`src/rtl/vend_credit_controller.sv`:
```
// -----------------------------------------------------------------------------
// vend_credit_controller
//
// Credit and change-return sequencer for the vending machine. Coin levels from
// the coin accepter are synchronised and edge-detected, and each coin event
// adds its value to a saturating credit register. Purchase requests are
// granted or refused against that credit. A change-return request pays the
// credit back as a timed series of coin-return pulses, choosing the largest
// coin that still fits on each pulse.
//
// Ports
//   CLOCK_50      in   system clock, all state on the rising edge
//   reset         in   synchronous, active-high
//   circle        in   coin level, asynchronous, held for many cycles
//   triangle      in   coin level, asynchronous, held for many cycles
//   pentagon      in   coin level, asynchronous, held for many cycles
//   buy           in   one-cycle purchase request
//   price         in   item price, sampled with buy
//   coin_return   in   one-cycle change-return request
//   credit        out  current credit
//   dispense      out  one-cycle pulse, purchase granted
//   reject        out  one-cycle pulse, purchase refused
//   overflow      out  one-cycle pulse, coin value clipped at MAX_CREDIT
//   bad_coin      out  one-cycle pulse, coin vector was not one-hot
//   ret_circle    out  change-return drive, circle
//   ret_triangle  out  change-return drive, triangle
//   ret_pentagon  out  change-return drive, pentagon
//   busy          out  high whenever the controller is not idle
//   state_dbg     out  current FSM state (IDLE=0, RET_PULSE=1, RET_GAP=2)
//
// Request semantics: buy and coin_return are single-cycle strobes with no
// back-pressure. Every buy receives exactly one dispense or reject pulse in
// the following cycle; a coin_return is acted on only when idle with nonzero
// credit, and is otherwise dropped without a response.
// -----------------------------------------------------------------------------
module vend_credit_controller #(
  parameter int CREDIT_W     = 8,
  parameter int MAX_CREDIT   = 255,
  parameter int VAL_CIRCLE   = 1,
  parameter int VAL_TRIANGLE = 3,
  parameter int VAL_PENTAGON = 5,
  parameter int PULSE_CYCLES = 25_000_000,
  parameter int GAP_CYCLES   = 25_000_000
) (
  input  logic                CLOCK_50,
  input  logic                reset,
  input  logic                circle,
  input  logic                triangle,
  input  logic                pentagon,
  input  logic                buy,
  input  logic [CREDIT_W-1:0] price,
  input  logic                coin_return,
  output logic [CREDIT_W-1:0] credit,
  output logic                dispense,
  output logic                reject,
  output logic                overflow,
  output logic                bad_coin,
  output logic                ret_circle,
  output logic                ret_triangle,
  output logic                ret_pentagon,
  output logic                busy,
  output logic [1:0]          state_dbg
);

  // The timer only ever holds (length - 1), so it needs to cover the longer
  // of the two phases minus one.
  localparam int CNT_MAX = (PULSE_CYCLES > GAP_CYCLES) ? PULSE_CYCLES : GAP_CYCLES;
  localparam int CNT_W   = (CNT_MAX > 1) ? $clog2(CNT_MAX) : 1;

  localparam logic [CNT_W-1:0]    PULSE_LOAD = CNT_W'(PULSE_CYCLES - 1);
  localparam logic [CNT_W-1:0]    GAP_LOAD   = CNT_W'(GAP_CYCLES - 1);
  localparam logic [CREDIT_W-1:0] V_CIRCLE   = CREDIT_W'(VAL_CIRCLE);
  localparam logic [CREDIT_W-1:0] V_TRIANGLE = CREDIT_W'(VAL_TRIANGLE);
  localparam logic [CREDIT_W-1:0] V_PENTAGON = CREDIT_W'(VAL_PENTAGON);
  localparam logic [CREDIT_W:0]   MAX_EXT    = (CREDIT_W+1)'(MAX_CREDIT);
  localparam logic [CREDIT_W-1:0] MAX_VAL    = CREDIT_W'(MAX_CREDIT);

  typedef enum logic [1:0] {
    IDLE      = 2'd0,
    RET_PULSE = 2'd1,
    RET_GAP   = 2'd2
  } state_t;

  state_t state;

  // Coin vector bit order: [0] circle, [1] triangle, [2] pentagon.
  logic [2:0]          coin_sync1;
  logic [2:0]          coin_sync2;
  logic [2:0]          coin_prev;
  logic [CNT_W-1:0]    cnt;
  logic [2:0]          ret_sel;

  logic                coin_event;
  logic                coin_onehot;
  logic                coin_good;
  logic [CREDIT_W:0]   coin_val;
  logic [CREDIT_W:0]   sum;
  logic                coin_ovf;
  logic [CREDIT_W-1:0] t_credit;
  logic                buy_ok;
  logic [CREDIT_W-1:0] after_buy;
  logic [2:0]          sel_idle;
  logic [2:0]          sel_live;

  // Largest denomination whose value fits in amt, as a one-hot {p, t, c}.
  // Written without assuming an ordering of the three values.
  function automatic logic [2:0] pick_denom(input logic [CREDIT_W-1:0] amt);
    logic [2:0]          sel;
    logic [CREDIT_W-1:0] best;
    sel  = 3'b000;
    best = '0;
    if (V_CIRCLE <= amt) begin
      sel  = 3'b001;
      best = V_CIRCLE;
    end
    if ((V_TRIANGLE <= amt) && (V_TRIANGLE > best)) begin
      sel  = 3'b010;
      best = V_TRIANGLE;
    end
    if ((V_PENTAGON <= amt) && (V_PENTAGON > best)) begin
      sel  = 3'b100;
    end
    return sel;
  endfunction

  function automatic logic [CREDIT_W-1:0] denom_value(input logic [2:0] sel);
    logic [CREDIT_W-1:0] v;
    case (sel)
      3'b001:  v = V_CIRCLE;
      3'b010:  v = V_TRIANGLE;
      3'b100:  v = V_PENTAGON;
      default: v = '0;
    endcase
    return v;
  endfunction

  always_comb begin
    // One event per level episode: first nonzero sample after a zero sample.
    coin_event  = (coin_sync2 != 3'b000) && (coin_prev == 3'b000);
    coin_onehot = (coin_sync2 != 3'b000) &&
                  ((coin_sync2 & (coin_sync2 - 3'b001)) == 3'b000);
    coin_good   = coin_event && coin_onehot;

    coin_val = '0;
    if (coin_good) begin
      case (coin_sync2)
        3'b001:  coin_val = {1'b0, V_CIRCLE};
        3'b010:  coin_val = {1'b0, V_TRIANGLE};
        3'b100:  coin_val = {1'b0, V_PENTAGON};
        default: coin_val = '0;
      endcase
    end

    // One extra bit so the saturation test sees the carry.
    sum      = {1'b0, credit} + coin_val;
    coin_ovf = (sum > MAX_EXT);
    t_credit = coin_ovf ? MAX_VAL : sum[CREDIT_W-1:0];

    buy_ok    = (t_credit >= price);
    after_buy = (buy && buy_ok) ? (t_credit - price) : t_credit;

    // Idle start uses the post-purchase credit; re-entry from the gap uses
    // the live credit so coins inserted during the return are also paid out.
    sel_idle = pick_denom(after_buy);
    sel_live = pick_denom(t_credit);
  end

  always_ff @(posedge CLOCK_50) begin
    if (reset) begin
      coin_sync1 <= 3'b000;
      coin_sync2 <= 3'b000;
      coin_prev  <= 3'b000;
      state      <= IDLE;
      credit     <= '0;
      cnt        <= '0;
      ret_sel    <= 3'b000;
      dispense   <= 1'b0;
      reject     <= 1'b0;
      overflow   <= 1'b0;
      bad_coin   <= 1'b0;
    end else begin
      coin_sync1 <= {pentagon, triangle, circle};
      coin_sync2 <= coin_sync1;
      coin_prev  <= coin_sync2;

      // Coin events are honoured in every state.
      overflow <= coin_good && coin_ovf;
      bad_coin <= coin_event && !coin_onehot;
      dispense <= 1'b0;
      reject   <= 1'b0;

      case (state)
        IDLE: begin
          credit <= after_buy;
          if (buy) begin
            dispense <= buy_ok;
            reject   <= !buy_ok;
          end
          if (coin_return && (after_buy != '0)) begin
            state   <= RET_PULSE;
            credit  <= after_buy - denom_value(sel_idle);
            ret_sel <= sel_idle;
            cnt     <= PULSE_LOAD;
          end
        end

        RET_PULSE: begin
          credit <= t_credit;
          reject <= buy;
          if (cnt == '0) begin
            state   <= RET_GAP;
            ret_sel <= 3'b000;
            cnt     <= GAP_LOAD;
          end else begin
            cnt <= cnt - CNT_W'(1);
          end
        end

        RET_GAP: begin
          reject <= buy;
          if (cnt == '0) begin
            if (t_credit == '0) begin
              state  <= IDLE;
              credit <= t_credit;
            end else begin
              // Greedy pick on t_credit, which never exceeds MAX_CREDIT and
              // always covers the chosen coin, so no underflow is possible.
              state   <= RET_PULSE;
              credit  <= t_credit - denom_value(sel_live);
              ret_sel <= sel_live;
              cnt     <= PULSE_LOAD;
            end
          end else begin
            credit <= t_credit;
            cnt    <= cnt - CNT_W'(1);
          end
        end

        default: begin
          state   <= IDLE;
          ret_sel <= 3'b000;
        end
      endcase
    end
  end

  // ret_* come straight from flops, so they are glitch-free and mutually
  // exclusive by construction of the one-hot ret_sel.
  assign ret_circle   = ret_sel[0];
  assign ret_triangle = ret_sel[1];
  assign ret_pentagon = ret_sel[2];
  assign busy         = (state != IDLE);
  assign state_dbg    = state;

endmodule

```
`config.mk`:
```
export PLATFORM = ihp-sg13g2
export DESIGN_NAME = vend_credit_controller
export DESIGN_NICKNAME = d
export VERILOG_FILES = /design/src/rtl/vend_credit_controller.sv
export SDC_FILE = /design/constraint.sdc
export NUM_CORES = 1
export LEC_CHECK = 0
export BUFFER_PORTS_ARGS = -buffer_cell sg13g2_buf_2
export CORE_AREA = 22 22 147 150
export DETAILED_ROUTE_END_ITERATION = 10
export DIE_AREA = 0 0 169 172
export PLACE_DENSITY = 0.78
export SYNTH_ARGS = -nofsm -noshare
export SYNTH_HDL_FRONTEND = slang
export SYNTH_SLANG_ARGS = --single-unit
```
`constraint.sdc`:
```
create_clock -name CLOCK_50 -period 5.5 [get_ports CLOCK_50]
set_clock_uncertainty 0.2 [all_clocks]
set_input_delay 1.1 -clock CLOCK_50 [delete_from_list [all_inputs] [get_ports CLOCK_50]]
set_output_delay 1.1 -clock CLOCK_50 [all_outputs]
set_load 0.03 [all_outputs]
```
==> impl_table.tex, run 1 <==
\begin{tabular}{lr}
\hline
Metric & Value \\
\hline
\multicolumn{2}{l}{\textbf{Logic synthesis}} \\
\quad Area share of and/or/nand/nor cells after synthesis & 0.3700 \\
\quad Instance count of the mapped netlist & 742 \\
\quad Synthesized-area fraction occupied by ao, oa, aoi and oai cells & 0.2147 \\
\quad Main combinational cell family by area after synthesis & simple AND/OR/NAND/NOR gates \\
\quad Sequential area share after synthesis & 0.2727 \\
\quad Flops \& latches, synth & between 50 and 60 \\
\quad Post-Syn Area & 9161 um\^{}2 \\
\quad Distinct cells, synth & 36 \\
\quad Portion of netlist area occupied by mux cells & 0.01981 \\
\quad Yosys top cell by area & sg13g2\_dfrbpq\_1 \\
\quad Cells taking the most area after synthesis & sg13g2\_dfrbpq\_1, sg13g2\_a21oi\_1, sg13g2\_o21ai\_1, sg13g2\_nor2\_1, sg13g2\_nand2\_1 \\
\quad Yosys warnings & 1 \\
\quad Xor/xnor cell area share of the yosys netlist & 0.02377 \\
\quad Post-synthesis area per instance & between 10 and 15 um\^{}2 \\
\quad Area share of the largest cell type after synthesis & 0.2727 \\
\multicolumn{2}{l}{\textbf{Worst hold path}} \\
\quad Tightest Hold Check Type & flop to flop \\
\multicolumn{2}{l}{\textbf{Die}} \\
\quad Number of placed I/O pins & 33 \\
\quad Die Span Y & 172 um \\
\quad Core ar. & $\sim$16000 um\^{}2 \\
\quad Floorplan die width & 169 um \\
\quad Starting utilization of the core area & 0.5885 \\
\quad Die area & 29070 um\^{}2 \\
\quad Well-Tap Cells & 0 \\
\quad Row count & 33 \\
\multicolumn{2}{l}{\textbf{CTS}} \\
\quad Clock sink count & 51 \\
\quad Worst-Skew Late Latency & between 0.2 and 0.25 ns \\
\quad CTS tree & done \\
\quad Post-cts resize count & 0 \\
\quad Clock-pin slew of the registers on the worst-case setup and hold paths & about 0.05 ns \\
\quad Setup fix buffers added after clock tree synthesis & 0 \\
\quad H-tree lvl count & 3 \\
\quad Count of hold-fix buffers inserted at cts & 0 \\
\quad Max Buffers Root-to-Sink & 2 \\
\quad CTS Buf Count & 9 \\
\quad Clock tree root driver cell & sg13g2\_buf\_4 \\
\multicolumn{2}{l}{\textbf{Cells and area}} \\
\quad Count of nets after finishing & 821 \\
\quad Commonest non-fill, non-tap cell in the layout & sg13g2\_nor2\_1 \\
\quad Share of post-route cells with drive strength above 1 & 0.06551 \\
\quad Antenna cell count & 0 \\
\quad Area overhead of the layout relative to synthesis & 4.456\% \\
\quad Most frequent cells in the layout & sg13g2\_nor2\_1, sg13g2\_a21oi\_1, sg13g2\_nand2\_1, sg13g2\_o21ai\_1 \\
\multicolumn{2}{l}{\textbf{Timing}} \\
\quad Max Transition Viols Final & 0 \\
\quad Pins over their fanout limit & 0 \\
\quad RSZ-0062 raised after global routing & false \\
\quad Number of endpoints failing setup at the final stage & 0 \\
\quad Final critical delay including setup and external delays & about 4.2 ns \\
\quad Maximum clock frequency & 0.2367 GHz \\
\quad Crit share post-route & 0.7680 \\
\quad Max-slew headroom at the worst pin & 0.8031 \\
\quad Pin slew with the least headroom to its limit & 0.4936 ns \\
\quad Setup Total Neg Slack & 0 ns \\
\quad Worst-case setup margin in the final layout & 1.276 ns \\
\quad Number of hold-slack violations in the final timing report & 0 \\
\multicolumn{2}{l}{\textbf{Setup path}} \\
\quad Number of cell instances on the worst register-to-register path & 16 \\
\quad Sort of element at the end of the critical path & flop \\
\quad Ordered cell list for the critical path & buf\_2 -> buf\_1 -> nor2\_1 -> nor2b\_1 -> nand3\_1 -> mux2\_1 -> o21ai\_1 -> a21oi\_2 -> a22oi\_1 -> buf\_1 -> o21ai\_1 -> a221oi\_1 -> a21oi\_1 -> nand4\_1 -> buf\_1 -> a21oi\_1 -> a21o\_1 \\
\quad Critical register-to-register path endpoint & cnt[22] \\
\quad CP endpoint & cnt[9] \\
\quad Launch instance of the worst register-to-register path & coin\_sync2[1] \\
\quad Critical Path Max Stage Delay & roughly 0.5 ns \\
\quad Biggest fanout along the worst timing path & 8 \\
\quad Launch point of the worst path & price[0] \\
\quad Setup slack, reg-to-reg & 1.43 ns \\
\quad Data arrival at the endpoint of the critical path & 4.14 ns \\
\quad Critical path startpoint category & input pin \\
\quad Path type of the worst setup path & input pin to flop \\
\quad Data required time at the worst endpoint & 5.42 ns \\
\quad Highest-delay cell along the critical path & sg13g2\_nand4\_1 \\
\quad Most used cell along the critical path & sg13g2\_buf\_1 \\
\multicolumn{2}{l}{\textbf{Status}} \\
\quad Status & finished clean \\
\multicolumn{2}{l}{\textbf{Global route}} \\
\quad Overall fraction of global-route tracks in use & 0.09163 \\
\quad Wire length of the first global-routing pass & 31580 um \\
\quad Maximum number of pins on one net before global-route repair & 9 \\
\quad GRT overflow & 0 \\
\quad Number of antenna violations at the first check in global routing & 0 \\
\quad Vias in the first global route & 5052 \\
\multicolumn{2}{l}{\textbf{Power}} \\
\quad NetSw & 668.4 uW \\
\quad Fraction of power consumed by the clock network & 0.091 \\
\quad Power share of the sequential group & 0.416 \\
\quad Standby leakage power & 0.4010 uW \\
\quad Pwr per Cell Area & 172.8 nW/um\^{}2 \\
\quad Fraction of power consumed by combinational cells & 0.492 \\
\quad Max rail drop VDD & 3.603 mV \\
\quad Internal power contribution & 984.3 uW \\
\quad Net switching share of the total power & 0.4043 \\
\multicolumn{2}{l}{\textbf{Job}} \\
\quad Number of maximum-capacitance constraint violations & 0 \\
\multicolumn{2}{l}{\textbf{Detailed routing}} \\
\quad Violation count after the first detailed-route iteration & 399 \\
\quad Via/cell ratio & 6.855 \\
\quad DRC violation count after routing & 0 \\
\quad Vias after detailed routing & 5546 \\
\quad Sum of Metal4 wire segment lengths after detailed routing & between 1500 and 2000 um \\
\quad Post-route Metal2 wirelength & 10190 um \\
\quad Metal3 Wirelength & 7710 um \\
\quad Post-Route WL & 19700 um \\
\quad Antenna-violating nets left & 0 \\
\quad DRT Pass-1 Iters & 7 \\
\quad Avg WL per Cell & around 24 um \\
\multicolumn{2}{l}{\textbf{Place}} \\
\quad Placement Setup Slack & 1.120 ns \\
\quad Placer congestion estimate & 0.5223 \\
\quad Count of input and output buffers & 32 \\
\quad DP Wirelength & between 15000 and 20000 um \\
\hline
\end{tabular}
-- cell usage after synthesis, drive strengths merged --
| master | n |
|---|---|
| a21oi | 71 |
| or3 | 10 |
| dfrbpq | 51 |
| a22oi | 12 |
| and4 | 7 |
| nor3 | 43 |
| nor2b | 24 |
| or4 | 4 |
| nand2 | 67 |
| buf | 72 |
| xor2 | 4 |
| a21o | 19 |
| and3 | 19 |
| nand2b | 17 |
| mux2 | 10 |
| nand3 | 38 |
| nand4 | 15 |
| inv | 34 |
| o21ai | 64 |
| or2 | 8 |
| and2 | 27 |
| nor2 | 69 |
| nor4 | 18 |
| nand3b | 3 |
| tiehi | 1 |
| a221oi | 24 |
| xnor2 | 11 |
-- sequential cells by signal, summed over array words and instances, names as in the netlist --
register,count
cnt,25
credit,8
coin_prev,3
coin_sync1,3
coin_sync2,3
ret_sel,3
state_dbg,2
bad_coin,1
dispense,1
overflow,1
reject,1
-- worst min-delay path by stage --
| stage | depth (start not counted) | start | end | slack (ns) |
|---|---|---|---|---|
| after floorplan | 1 | coin_sync1[0] | coin_sync2[0] | 0.05 |
| after global placement | 1 | coin_sync1[1] | coin_sync2[1] | 0.05 |
| after detailed placement | 1 | coin_sync1[2] | coin_sync2[2] | 0.05 |
| after CTS | 1 | coin_sync1[2] | coin_sync2[2] | 0.06 |
| after global routing | 1 | coin_sync1[2] | coin_sync2[2] | 0.08 |
| final | 1 | coin_sync1[2] | coin_sync2[2] | 0.06 |
-- worst max-delay path, delay by kind of cell --
family,cells,cell delay [ns]
mux,1,0.10
buf+inv,4,0.65
compound gates,8,1.55
simple gates,4,0.74
-- power groups by stage --
| stage | clock (uW) | combinational, uW | sequential, uW |
|---|---|---|---|
| finish | 151 | 814 | 688 |
| global route | 169 | 891 | 697 |
| CTS | 156 | 799 | 688 |
| detailed placement | 0 | 794 | 695 |
| global placement | 0 | 775 | 693 |
| floorplan | 0 | 639 | 691 |
-- layout make-up --
cell class,instances,area (um^2)
clock buffers,9,130.6
clock inverters,5,27.22
fillers,903,5998
inverters,34,185.1
multi-input cells,584,5755
flip-flops and latches,51,2498
tie cells,51,370.1
repair buffers,75,602.4
-- kinds of logic after synthesis --
logic type | after synthesis
compound gates | 190
xor+xnor | 15
buf+inv | 106
flops | 51
mux | 10
other cells | 1
simple gates | 369
-- layer usage --
metal   global-route usage  up-vias  share of wire
Metal1                   -     2728              -
Metal2              0.2549     2503           0.52
Metal3              0.1226      307           0.39
Metal4            0.007648        8          0.088
Metal5                   0        -         0.0032
-- stage by stage --
step | cells | total power (uW) | hold WS, ns | utilization | area [um^2]
2_1_floorplan | 792 | 1330 | 0.04636 | - | 9524
5_1_grt | 809 | 1756 | 0.07533 | 0.6147 | 9569
3_3_place_gp | 795 | 1468 | 0.04706 | 0.6045 | 9411
6_report | 809 | 1653 | 0.06222 | 0.6147 | 9569
4_1_cts | 809 | 1643 | 0.06385 | 0.6147 | 9569
3_5_place_dp | 795 | 1489 | 0.04975 | 0.6045 | 9411
Note: power is estimated with default switching activity, not from simulation.
==> run 2, diff against run 1 <==
- CORE_AREA: 22 22 147 150 -> 22 22 150 153
- DIE_AREA: 0 0 169 172 -> 0 0 172 175
- clock period: 5.5 -> 3.7 ns (I/O delays scaled with it)
==> impl_table.tex, run 2 (synthesis gave the netlist of run 1 again) <==
\begin{tabular}{lr}
\hline
Metric & Value \\
\hline
\multicolumn{2}{l}{\textbf{Setup path}} \\
\quad Data arrival at the endpoint of the critical path & 3.31 ns (was 4.14 ns) \\
\quad Setup slack, reg-to-reg & 0.31 ns (was 1.43 ns) \\
\quad Launch point of the worst path & credit[1] (was price[0]) \\
\quad Critical path startpoint category & flop (was input pin) \\
\quad Path type of the worst setup path & flop to flop (was input pin to flop) \\
\quad Data required time at the worst endpoint & 3.62 ns (was 5.42 ns) \\
\quad Number of cell instances on the worst register-to-register path & 17 (was 16) \\
\quad Biggest fanout along the worst timing path & 8 (unchanged) \\
\quad Sort of element at the end of the critical path & flop (unchanged) \\
\quad Critical register-to-register path endpoint & ret\_sel[1] (was cnt[22]) \\
\quad Launch instance of the worst register-to-register path & credit[1] (was coin\_sync2[1]) \\
\multicolumn{2}{l}{\textbf{Cells and area}} \\
\quad Number of filler cells placed in the layout & 969 (was 903) \\
\quad Top Registers & cnt (25), credit (8) (unchanged) \\
\quad Share of post-route cells with drive strength above 1 & 0.06846 (was 0.06551) \\
\quad Most frequent cells in the layout & sg13g2\_nor2\_1, sg13g2\_nand2\_1, sg13g2\_a21oi\_1, sg13g2\_o21ai\_1 (was sg13g2\_nor2\_1, sg13g2\_a21oi\_1, sg13g2\_nand2\_1, sg13g2\_o21ai\_1) \\
\quad Count of nets after finishing & 830 (was 821) \\
\quad Top reg by flops & cnt (unchanged) \\
\quad Antenna cell count & 0 (unchanged) \\
\quad Storage element area & 2498 um\^{}2 (unchanged) \\
\quad Commonest non-fill, non-tap cell in the layout & sg13g2\_nor2\_1 (unchanged) \\
\quad Flip-flop count of the largest register, all copies and words added & 25 (unchanged) \\
\quad Area of the multi-input gates & 5761 um\^{}2 (was 5755 um\^{}2) \\
\quad Area overhead of the layout relative to synthesis & 5.328\% (was 4.456\%) \\
\multicolumn{2}{l}{\textbf{CTS}} \\
\quad CTS tree & done (unchanged) \\
\quad Worst-Skew Late Latency & 0.24 ns (was 0.23 ns) \\
\quad Max Buffers Root-to-Sink & 2 (unchanged) \\
\quad CTS Buf Count & 9 (unchanged) \\
\quad Clock sink count & 51 (unchanged) \\
\quad H-tree lvl count & 3 (unchanged) \\
\quad Clock-pin slew of the registers on the worst-case setup and hold paths & 0.05 ns (about the same) \\
\quad Clock tree root driver cell & sg13g2\_buf\_4 (unchanged) \\
\multicolumn{2}{l}{\textbf{Power}} \\
\quad NetSw & 1023 uW (was 668.4 uW) \\
\quad Fraction of power consumed by combinational cells & 0.498 (was 0.492) \\
\quad Pwr per Cell Area & 259.4 nW/um\^{}2 (was 172.8 nW/um\^{}2) \\
\quad Max rail drop VDD & 2.490 mV (was 3.603 mV) \\
\quad Standby leakage power & 0.4482 uW (was 0.4010 uW) \\
\quad Net switching share of the total power & 0.4085 (was 0.4043) \\
\quad Fraction of power consumed by the clock network & 0.092 (was 0.091) \\
\quad Power share of the sequential group & 0.410 (was 0.416) \\
\quad Internal power contribution & 1480 uW (was 984.3 uW) \\
\multicolumn{2}{l}{\textbf{Status}} \\
\quad Status & finished clean (unchanged) \\
\multicolumn{2}{l}{\textbf{Die}} \\
\quad Die area & 30100 um\^{}2 (was 29070 um\^{}2) \\
\quad Number of placed I/O pins & 33 (unchanged) \\
\quad Well-Tap Cells & 0 (unchanged) \\
\quad Die Span Y & 175 um (was 172 um) \\
\quad Core ar. & 16410 um\^{}2 (was 15570 um\^{}2) \\
\quad Row count & 34 (was 33) \\
\quad Starting utilization of the core area & 0.5583 (was 0.5885) \\
\quad Floorplan die width & 172 um (was 169 um) \\
\multicolumn{2}{l}{\textbf{Timing}} \\
\quad Number of endpoints failing setup at the final stage & 0 (unchanged) \\
\quad Number of hold-slack violations in the final timing report & 0 (unchanged) \\
\quad Pin slew with the least headroom to its limit & 0.4266 ns (was 0.4936 ns) \\
\quad Final critical delay including setup and external delays & roughly 3.4 ns \\
\quad Crit share post-route & 0.9159 \\
\quad Setup Total Neg Slack & 0 ns (unchanged) \\
\quad Pins over their fanout limit & 0 (unchanged) \\
\quad Worst-case setup margin in the final layout & 0.3111 ns (was 1.276 ns) \\
\quad Worst-case hold slack & 0.06711 ns (was 0.06222 ns) \\
\quad RSZ-0062 raised after global routing & false (unchanged) \\
\quad Max Transition Viols Final & 0 (unchanged) \\
\quad Max-slew headroom at the worst pin & 0.8299 (was 0.8031) \\
\quad Maximum clock frequency & 0.2951 GHz \\
\multicolumn{2}{l}{\textbf{Global route}} \\
\quad Number of antenna violations at the first check in global routing & 0 (unchanged) \\
\quad Wire length of the first global-routing pass & 32460 um (was 31580 um) \\
\quad Overall fraction of global-route tracks in use & 0.09135 (was 0.09163) \\
\quad Vias in the first global route & 5176 (was 5052) \\
\quad GRT overflow & 0 (unchanged) \\
\quad Maximum number of pins on one net before global-route repair & 9 (unchanged) \\
\multicolumn{2}{l}{\textbf{Place}} \\
\quad Count of input and output buffers & 32 (unchanged) \\
\quad Placement Setup Slack & 0.1862 ns (was 1.120 ns) \\
\quad Placer congestion estimate & 0.5104 (was 0.5223) \\
\quad DP Wirelength & 16410 um (was 15790 um) \\
\multicolumn{2}{l}{\textbf{Worst hold path}} \\
\quad Tightest Hold Check Type & flop to flop (unchanged) \\
\quad Launch point of the worst hold path & coin\_sync1[2] (unchanged) \\
\quad Count of cells along the worst hold path & 1 (unchanged) \\
\quad Worst Hold Endpoint & coin\_sync2[2] (unchanged) \\
\multicolumn{2}{l}{\textbf{Detailed routing}} \\
\quad DRT Pass-1 Iters & 5 (was 7) \\
\quad Avg WL per Cell & 25.01 um (was 24.35 um) \\
\quad Antenna-violating nets left & 0 (unchanged) \\
\quad Via/cell ratio & 6.999 (was 6.855) \\
\quad Vias after detailed routing & 5725 (was 5546) \\
\quad Violation count after the first detailed-route iteration & 496 (was 399) \\
\quad DRC violation count after routing & 0 (unchanged) \\
\quad Post-Route WL & 20460 um (was 19700 um) \\
\multicolumn{2}{l}{\textbf{Job}} \\
\quad Number of maximum-capacitance constraint violations & 0 (unchanged) \\
\hline
\end{tabular}
-- run 2: changes by cell type in the layout (fill, tap and decap cells not counted) --
cell,change
sg13g2_a21oi_1,-1
sg13g2_a21oi_2,+1
sg13g2_buf_1,+7
sg13g2_buf_2,+1
sg13g2_buf_4,+1
-- run 2: what timing repair did --
action                     in CTS  in global routing
gates resized for setup         0                  2
setup endpoints to repair       0                 26
setup buffers                   0                  1
hold buffers                    0                  0
-- run 2: stage by stage --
| stage | power [uW] | area, um^2 | util | cells |
|---|---|---|---|---|
| 6_report | 2503 | 9649 | 0.5880 | 818 |
| 5_1_grt | 2660 | 9649 | 0.5880 | 818 |
| 4_1_cts | 2468 | 9627 | 0.5867 | 817 |
| 3_5_place_dp | 2240 | 9469 | 0.5771 | 803 |
| 3_3_place_gp | 2202 | 9469 | 0.5771 | 803 |
| 2_1_floorplan | 1977 | 9524 | - | 792 |
-- run 2: how the worst max path moves through the flow --
stage,to
final,ret_sel[1]
after global routing,cnt[1]
after CTS,cnt[6]
after detailed placement,cnt[6]
after global placement,cnt[6]
after floorplan,cnt[6]
-- run 2: layout make-up --
cell class / instances / area share
multi-input combinational: 584 / 0.5970
tie: 51 / 0.03836
timing repair buffer: 84 / 0.07014
clock buffer: 9 / 0.01354
inverter: 34 / 0.01918
clock inverter: 5 / 0.002821
sequential: 51 / 0.2589
-- run 2: worst max-delay path, cell delays in order (launching register included) --
cell             delay (ns)
sg13g2_dfrbpq_1        0.22
sg13g2_buf_1           0.16
sg13g2_and2_1          0.14
sg13g2_a22oi_1         0.10
sg13g2_a21oi_2         0.17
sg13g2_buf_1           0.17
sg13g2_a21oi_1         0.14
sg13g2_o21ai_1         0.22
sg13g2_and3_1          0.17
sg13g2_a22oi_1         0.16
sg13g2_buf_2           0.18
sg13g2_o21ai_1         0.18
sg13g2_a221oi_1        0.15
sg13g2_a21oi_2         0.17
sg13g2_buf_1           0.16
sg13g2_nand3_1         0.25
sg13g2_a21oi_2         0.14
sg13g2_mux2_1          0.18
-- run 2: power groups by stage --
stage / Clock [uW] / Combinational (uW) / Sequential [uW]
2_1_floorplan: 0 / 950 / 1030
4_1_cts: 235 / 1210 / 1030
3_3_place_gp: 0 / 1170 / 1030
3_5_place_dp: 0 / 1200 / 1040
5_1_grt: 253 / 1370 / 1040
6_report: 231 / 1250 / 1030
-- run 2: routing by layer --
layer / routed length (um) / vias up / track usage
Metal3: 8703 / 360 / 0.1384
Metal5: 46 / - / 0
Metal1: - / 2754 / -
Metal2: 9905 / 2605 / 0.2332
Metal4: 1806 / 6 / 0.004201
==> run 3, diff against run 2 <==
- CORE_AREA: 22 22 150 153 -> 25 25 152 155
- CTS_BUF_LIST: default -> sg13g2_buf_8
- DIE_AREA: 0 0 172 175 -> 0 0 177 180
- PLACE_DENSITY: 0.78 -> 0.79
==> impl_table.tex, run 3 (synthesis gave the netlist of run 1 again) <==
\begin{tabular}{lr}
\hline
Metric & Value \\
\hline
\multicolumn{2}{l}{\textbf{Setup path}} \\
\quad Sort of element at the end of the critical path & flop (unchanged) \\
\quad Critical path startpoint category & flop (unchanged) \\
\quad Kind of cell adding the most delay to the critical path & compound AO/OA/AOI/OAI gates (unchanged) \\
\quad Path type of the worst setup path & flop to flop (unchanged) \\
\quad Data arrival at the endpoint of the critical path & 3.25 ns (was 3.31 ns) \\
\quad Biggest fanout along the worst timing path & 8 (unchanged) \\
\quad Data required time at the worst endpoint & 3.55 ns (was 3.62 ns) \\
\quad Most used cell along the critical path & sg13g2\_buf\_1 \\
\quad Ordered cell list for the critical path & buf\_1 -> nor2b\_1 -> a22oi\_1 -> a21oi\_2 -> buf\_1 -> a221oi\_1 -> or4\_1 -> o21ai\_1 -> a22oi\_1 -> mux2\_1 -> xnor2\_1 -> nor4\_2 -> nand4\_1 -> buf\_4 -> buf\_1 -> a21oi\_1 -> a21o\_1 (was buf\_1 -> and2\_1 -> a22oi\_1 -> a21oi\_2 -> buf\_1 -> a21oi\_1 -> o21ai\_1 -> and3\_1 -> a22oi\_1 -> buf\_2 -> o21ai\_1 -> a221oi\_1 -> a21oi\_2 -> buf\_1 -> nand3\_1 -> a21oi\_2 -> mux2\_1) \\
\quad Critical Path Max Stage Delay & 0.30 ns (was 0.25 ns) \\
\quad Highest-delay cell along the critical path & sg13g2\_a221oi\_1 (was sg13g2\_nand3\_1) \\
\quad Count of buffering cells on the critical path with inverters included & 4 (unchanged) \\
\multicolumn{2}{l}{\textbf{Place}} \\
\quad DP Wirelength & 16420 um (was 16410 um) \\
\quad Placement Setup Slack & 0.2071 ns (was 0.1862 ns) \\
\quad Count of input and output buffers & 32 (unchanged) \\
\quad Placer congestion estimate & 0.5562 (was 0.5104) \\
\quad Placed standard-cell area & 9477 um\^{}2 (was 9469 um\^{}2) \\
\multicolumn{2}{l}{\textbf{Power}} \\
\quad Pwr per Cell Area & 265.1 nW/um\^{}2 (was 259.4 nW/um\^{}2) \\
\quad Standby leakage power & 0.4333 uW (was 0.4482 uW) \\
\quad Max rail drop VDD & 4.583 mV (was 2.490 mV) \\
\multicolumn{2}{l}{\textbf{CTS}} \\
\quad Clock tree root driver cell & sg13g2\_buf\_8 (was sg13g2\_buf\_4) \\
\quad CTS tree & done (unchanged) \\
\quad Clock-pin slew of the registers on the worst-case setup and hold paths & 0.03 ns (was 0.05 ns) \\
\quad H-tree lvl count & 3 (unchanged) \\
\quad CTS Buf Count & 9 (unchanged) \\
\quad Max Buffers Root-to-Sink & 2 (unchanged) \\
\quad Clock sink count & 51 (unchanged) \\
\quad Worst-Skew Late Latency & 0.17 ns (was 0.24 ns) \\
\multicolumn{2}{l}{\textbf{Detailed routing}} \\
\quad Avg WL per Cell & 24.58 um (was 25.01 um) \\
\quad Violation count after the first detailed-route iteration & 526 (was 496) \\
\quad Vias after detailed routing & 5611 (was 5725) \\
\quad DRC violation count after routing & 0 (unchanged) \\
\quad Antenna-violating nets left & 0 (unchanged) \\
\quad Post-Route WL & 20310 um (was 20460 um) \\
\quad DRT Pass-1 Iters & 5 (unchanged) \\
\quad Via/cell ratio & 6.793 (was 6.999) \\
\multicolumn{2}{l}{\textbf{Timing}} \\
\quad Max-slew headroom at the worst pin & 0.8197 (was 0.8299) \\
\quad Number of endpoints failing setup at the final stage & 0 (unchanged) \\
\quad Pins over their fanout limit & 0 (unchanged) \\
\quad Final critical delay including setup and external delays & 3.399 ns (was 3.389 ns) \\
\quad Max Transition Viols Final & 0 (unchanged) \\
\quad Pin slew with the least headroom to its limit & 0.4522 ns (was 0.4266 ns) \\
\quad Crit share post-route & 0.9187 (was 0.9159) \\
\quad Worst-case setup margin in the final layout & 0.3008 ns (was 0.3111 ns) \\
\quad Setup Total Neg Slack & 0 ns (unchanged) \\
\quad Number of hold-slack violations in the final timing report & 0 (unchanged) \\
\quad Maximum clock frequency & 0.2942 GHz (was 0.2951 GHz) \\
\quad RSZ-0062 raised after global routing & false (unchanged) \\
\multicolumn{2}{l}{\textbf{Die}} \\
\quad Starting utilization of the core area & 0.5646 (was 0.5583) \\
\quad Die Span Y & 180 um (was 175 um) \\
\quad Row count & 34 (unchanged) \\
\quad Number of placed I/O pins & 33 (unchanged) \\
\quad Die area & 31860 um\^{}2 (was 30100 um\^{}2) \\
\quad Floorplan die width & 177 um (was 172 um) \\
\quad Core ar. & 16220 um\^{}2 (was 16410 um\^{}2) \\
\quad Well-Tap Cells & 0 (unchanged) \\
\multicolumn{2}{l}{\textbf{Cells and area}} \\
\quad Commonest non-fill, non-tap cell in the layout & sg13g2\_nor2\_1 (unchanged) \\
\quad Most frequent cells in the layout & sg13g2\_nor2\_1, sg13g2\_nand2\_1, sg13g2\_a21oi\_1, sg13g2\_o21ai\_1, sg13g2\_buf\_1 (was sg13g2\_nor2\_1, sg13g2\_nand2\_1, sg13g2\_a21oi\_1, sg13g2\_o21ai\_1) \\
\quad Antenna cell count & 0 (unchanged) \\
\quad Top reg by flops & cnt (unchanged) \\
\quad Flip-flop count of the largest register, all copies and words added & 25 (unchanged) \\
\quad Top Registers & cnt (25), credit (8) (unchanged) \\
\quad Share of post-route cells with drive strength above 1 & 0.06659 (was 0.06846) \\
\quad Final std cell area, no fill & 9787 um\^{}2 (was 9649 um\^{}2) \\
\quad Area overhead of the layout relative to synthesis & 6.833\% (was 5.328\%) \\
\quad Number of filler cells placed in the layout & 939 (was 969) \\
\quad Count of nets after finishing & 838 (was 830) \\
\multicolumn{2}{l}{\textbf{Global route}} \\
\quad Metal4 track demand over resource & 0.001510 (was 0.004201) \\
\quad Number of antenna violations at the first check in global routing & 0 (unchanged) \\
\quad Vias in the first global route & 5156 (was 5176) \\
\quad Global routing usage on Metal3 & 0.1285 (was 0.1384) \\
\quad Overall fraction of global-route tracks in use & 0.08506 (was 0.09135) \\
\quad GR Metal2 Demand/Resource & 0.2194 (was 0.2332) \\
\quad Wire length of the first global-routing pass & 32790 um (was 32460 um) \\
\quad Busiest grt layer & Metal2 (unchanged) \\
\quad Maximum number of pins on one net before global-route repair & 9 (unchanged) \\
\quad GRT overflow & 0 (unchanged) \\
\multicolumn{2}{l}{\textbf{Worst hold path}} \\
\quad Tightest Hold Check Type & flop to flop (unchanged) \\
\multicolumn{2}{l}{\textbf{Job}} \\
\quad Number of maximum-capacitance constraint violations & 0 (unchanged) \\
\multicolumn{2}{l}{\textbf{Status}} \\
\quad Status & finished clean (unchanged) \\
\hline
\end{tabular}
## run 3: cell types whose count changed in the layout (fill, tap and decap cells not counted)
cell          previous run  this run
sg13g2_buf_4            10         1
sg13g2_buf_1            50        59
sg13g2_buf_2            33        32
sg13g2_buf_8             0         9
## run 3: layer usage
layer	wire length (um)	share of wire	vias to the layer above
Metal5	53	0.0026	-
Metal4	1686	0.083	8
Metal3	8560	0.42	304
Metal2	10010	0.49	2535
Metal1	-	-	2764
## run 3: what timing repair did
action | in CTS | in global routing
gates resized for setup | 0 | 1
endpoints found under the setup margin | 0 | 25
hold buffers | 0 | 0
setup buffers | 0 | 8
## run 3: cell type report
class,count,area (um^2),share of cell area
flip-flops and latches,51,2498,0.2553
clock inverters,5,27.22,0.002781
repair buffers,92,733.0,0.07490
multi-input cells,584,5761,0.5886
tie cells,51,370.1,0.03782
clock buffers,9,212.3,0.02169
inverters,34,185.1,0.01891
## run 3: path summary, 6_finish.rpt
path | depth (start not counted) | to | startpoint | slack [ns]
setup reg to reg | 17 | cnt[9] | coin_sync2[1] | 0.30
hold / removal | 1 | coin_sync2[2] | coin_sync1[2] | 0.06
setup / recovery | 17 | cnt[9] | coin_sync2[1] | 0.30
hold reg to reg | 1 | coin_sync2[2] | coin_sync1[2] | 0.06
## run 3: metrics by stage
step	utilization	hold slack (ns)	power, uW	cells
after floorplan	-	0.04636	1977	792
after global placement	0.5841	0.04890	2186	804
after detailed placement	0.5841	0.05606	2228	804
after CTS	0.5989	0.06318	2560	818
after global routing	0.6032	0.07116	2766	826
final	0.6032	0.06051	2594	826
## run 3: worst reg2reg max path: cells and delay by family (launching register included)
kind | cells | stage delay (ns)
AO/OA/AOI/OAI | 7 | 1.15
AND/OR/NAND/NOR | 4 | 0.65
buffers and inverters | 4 | 0.56
multiplexers | 1 | 0.27
flip-flops | 1 | 0.25
XOR/XNOR | 1 | 0.18
## run 3: power breakdown
| group | switching (uW) | internal (uW) |
|---|---|---|
| clock | 140 | 183 |
| combinational | 786 | 456 |
| sequential | 93.4 | 935 |
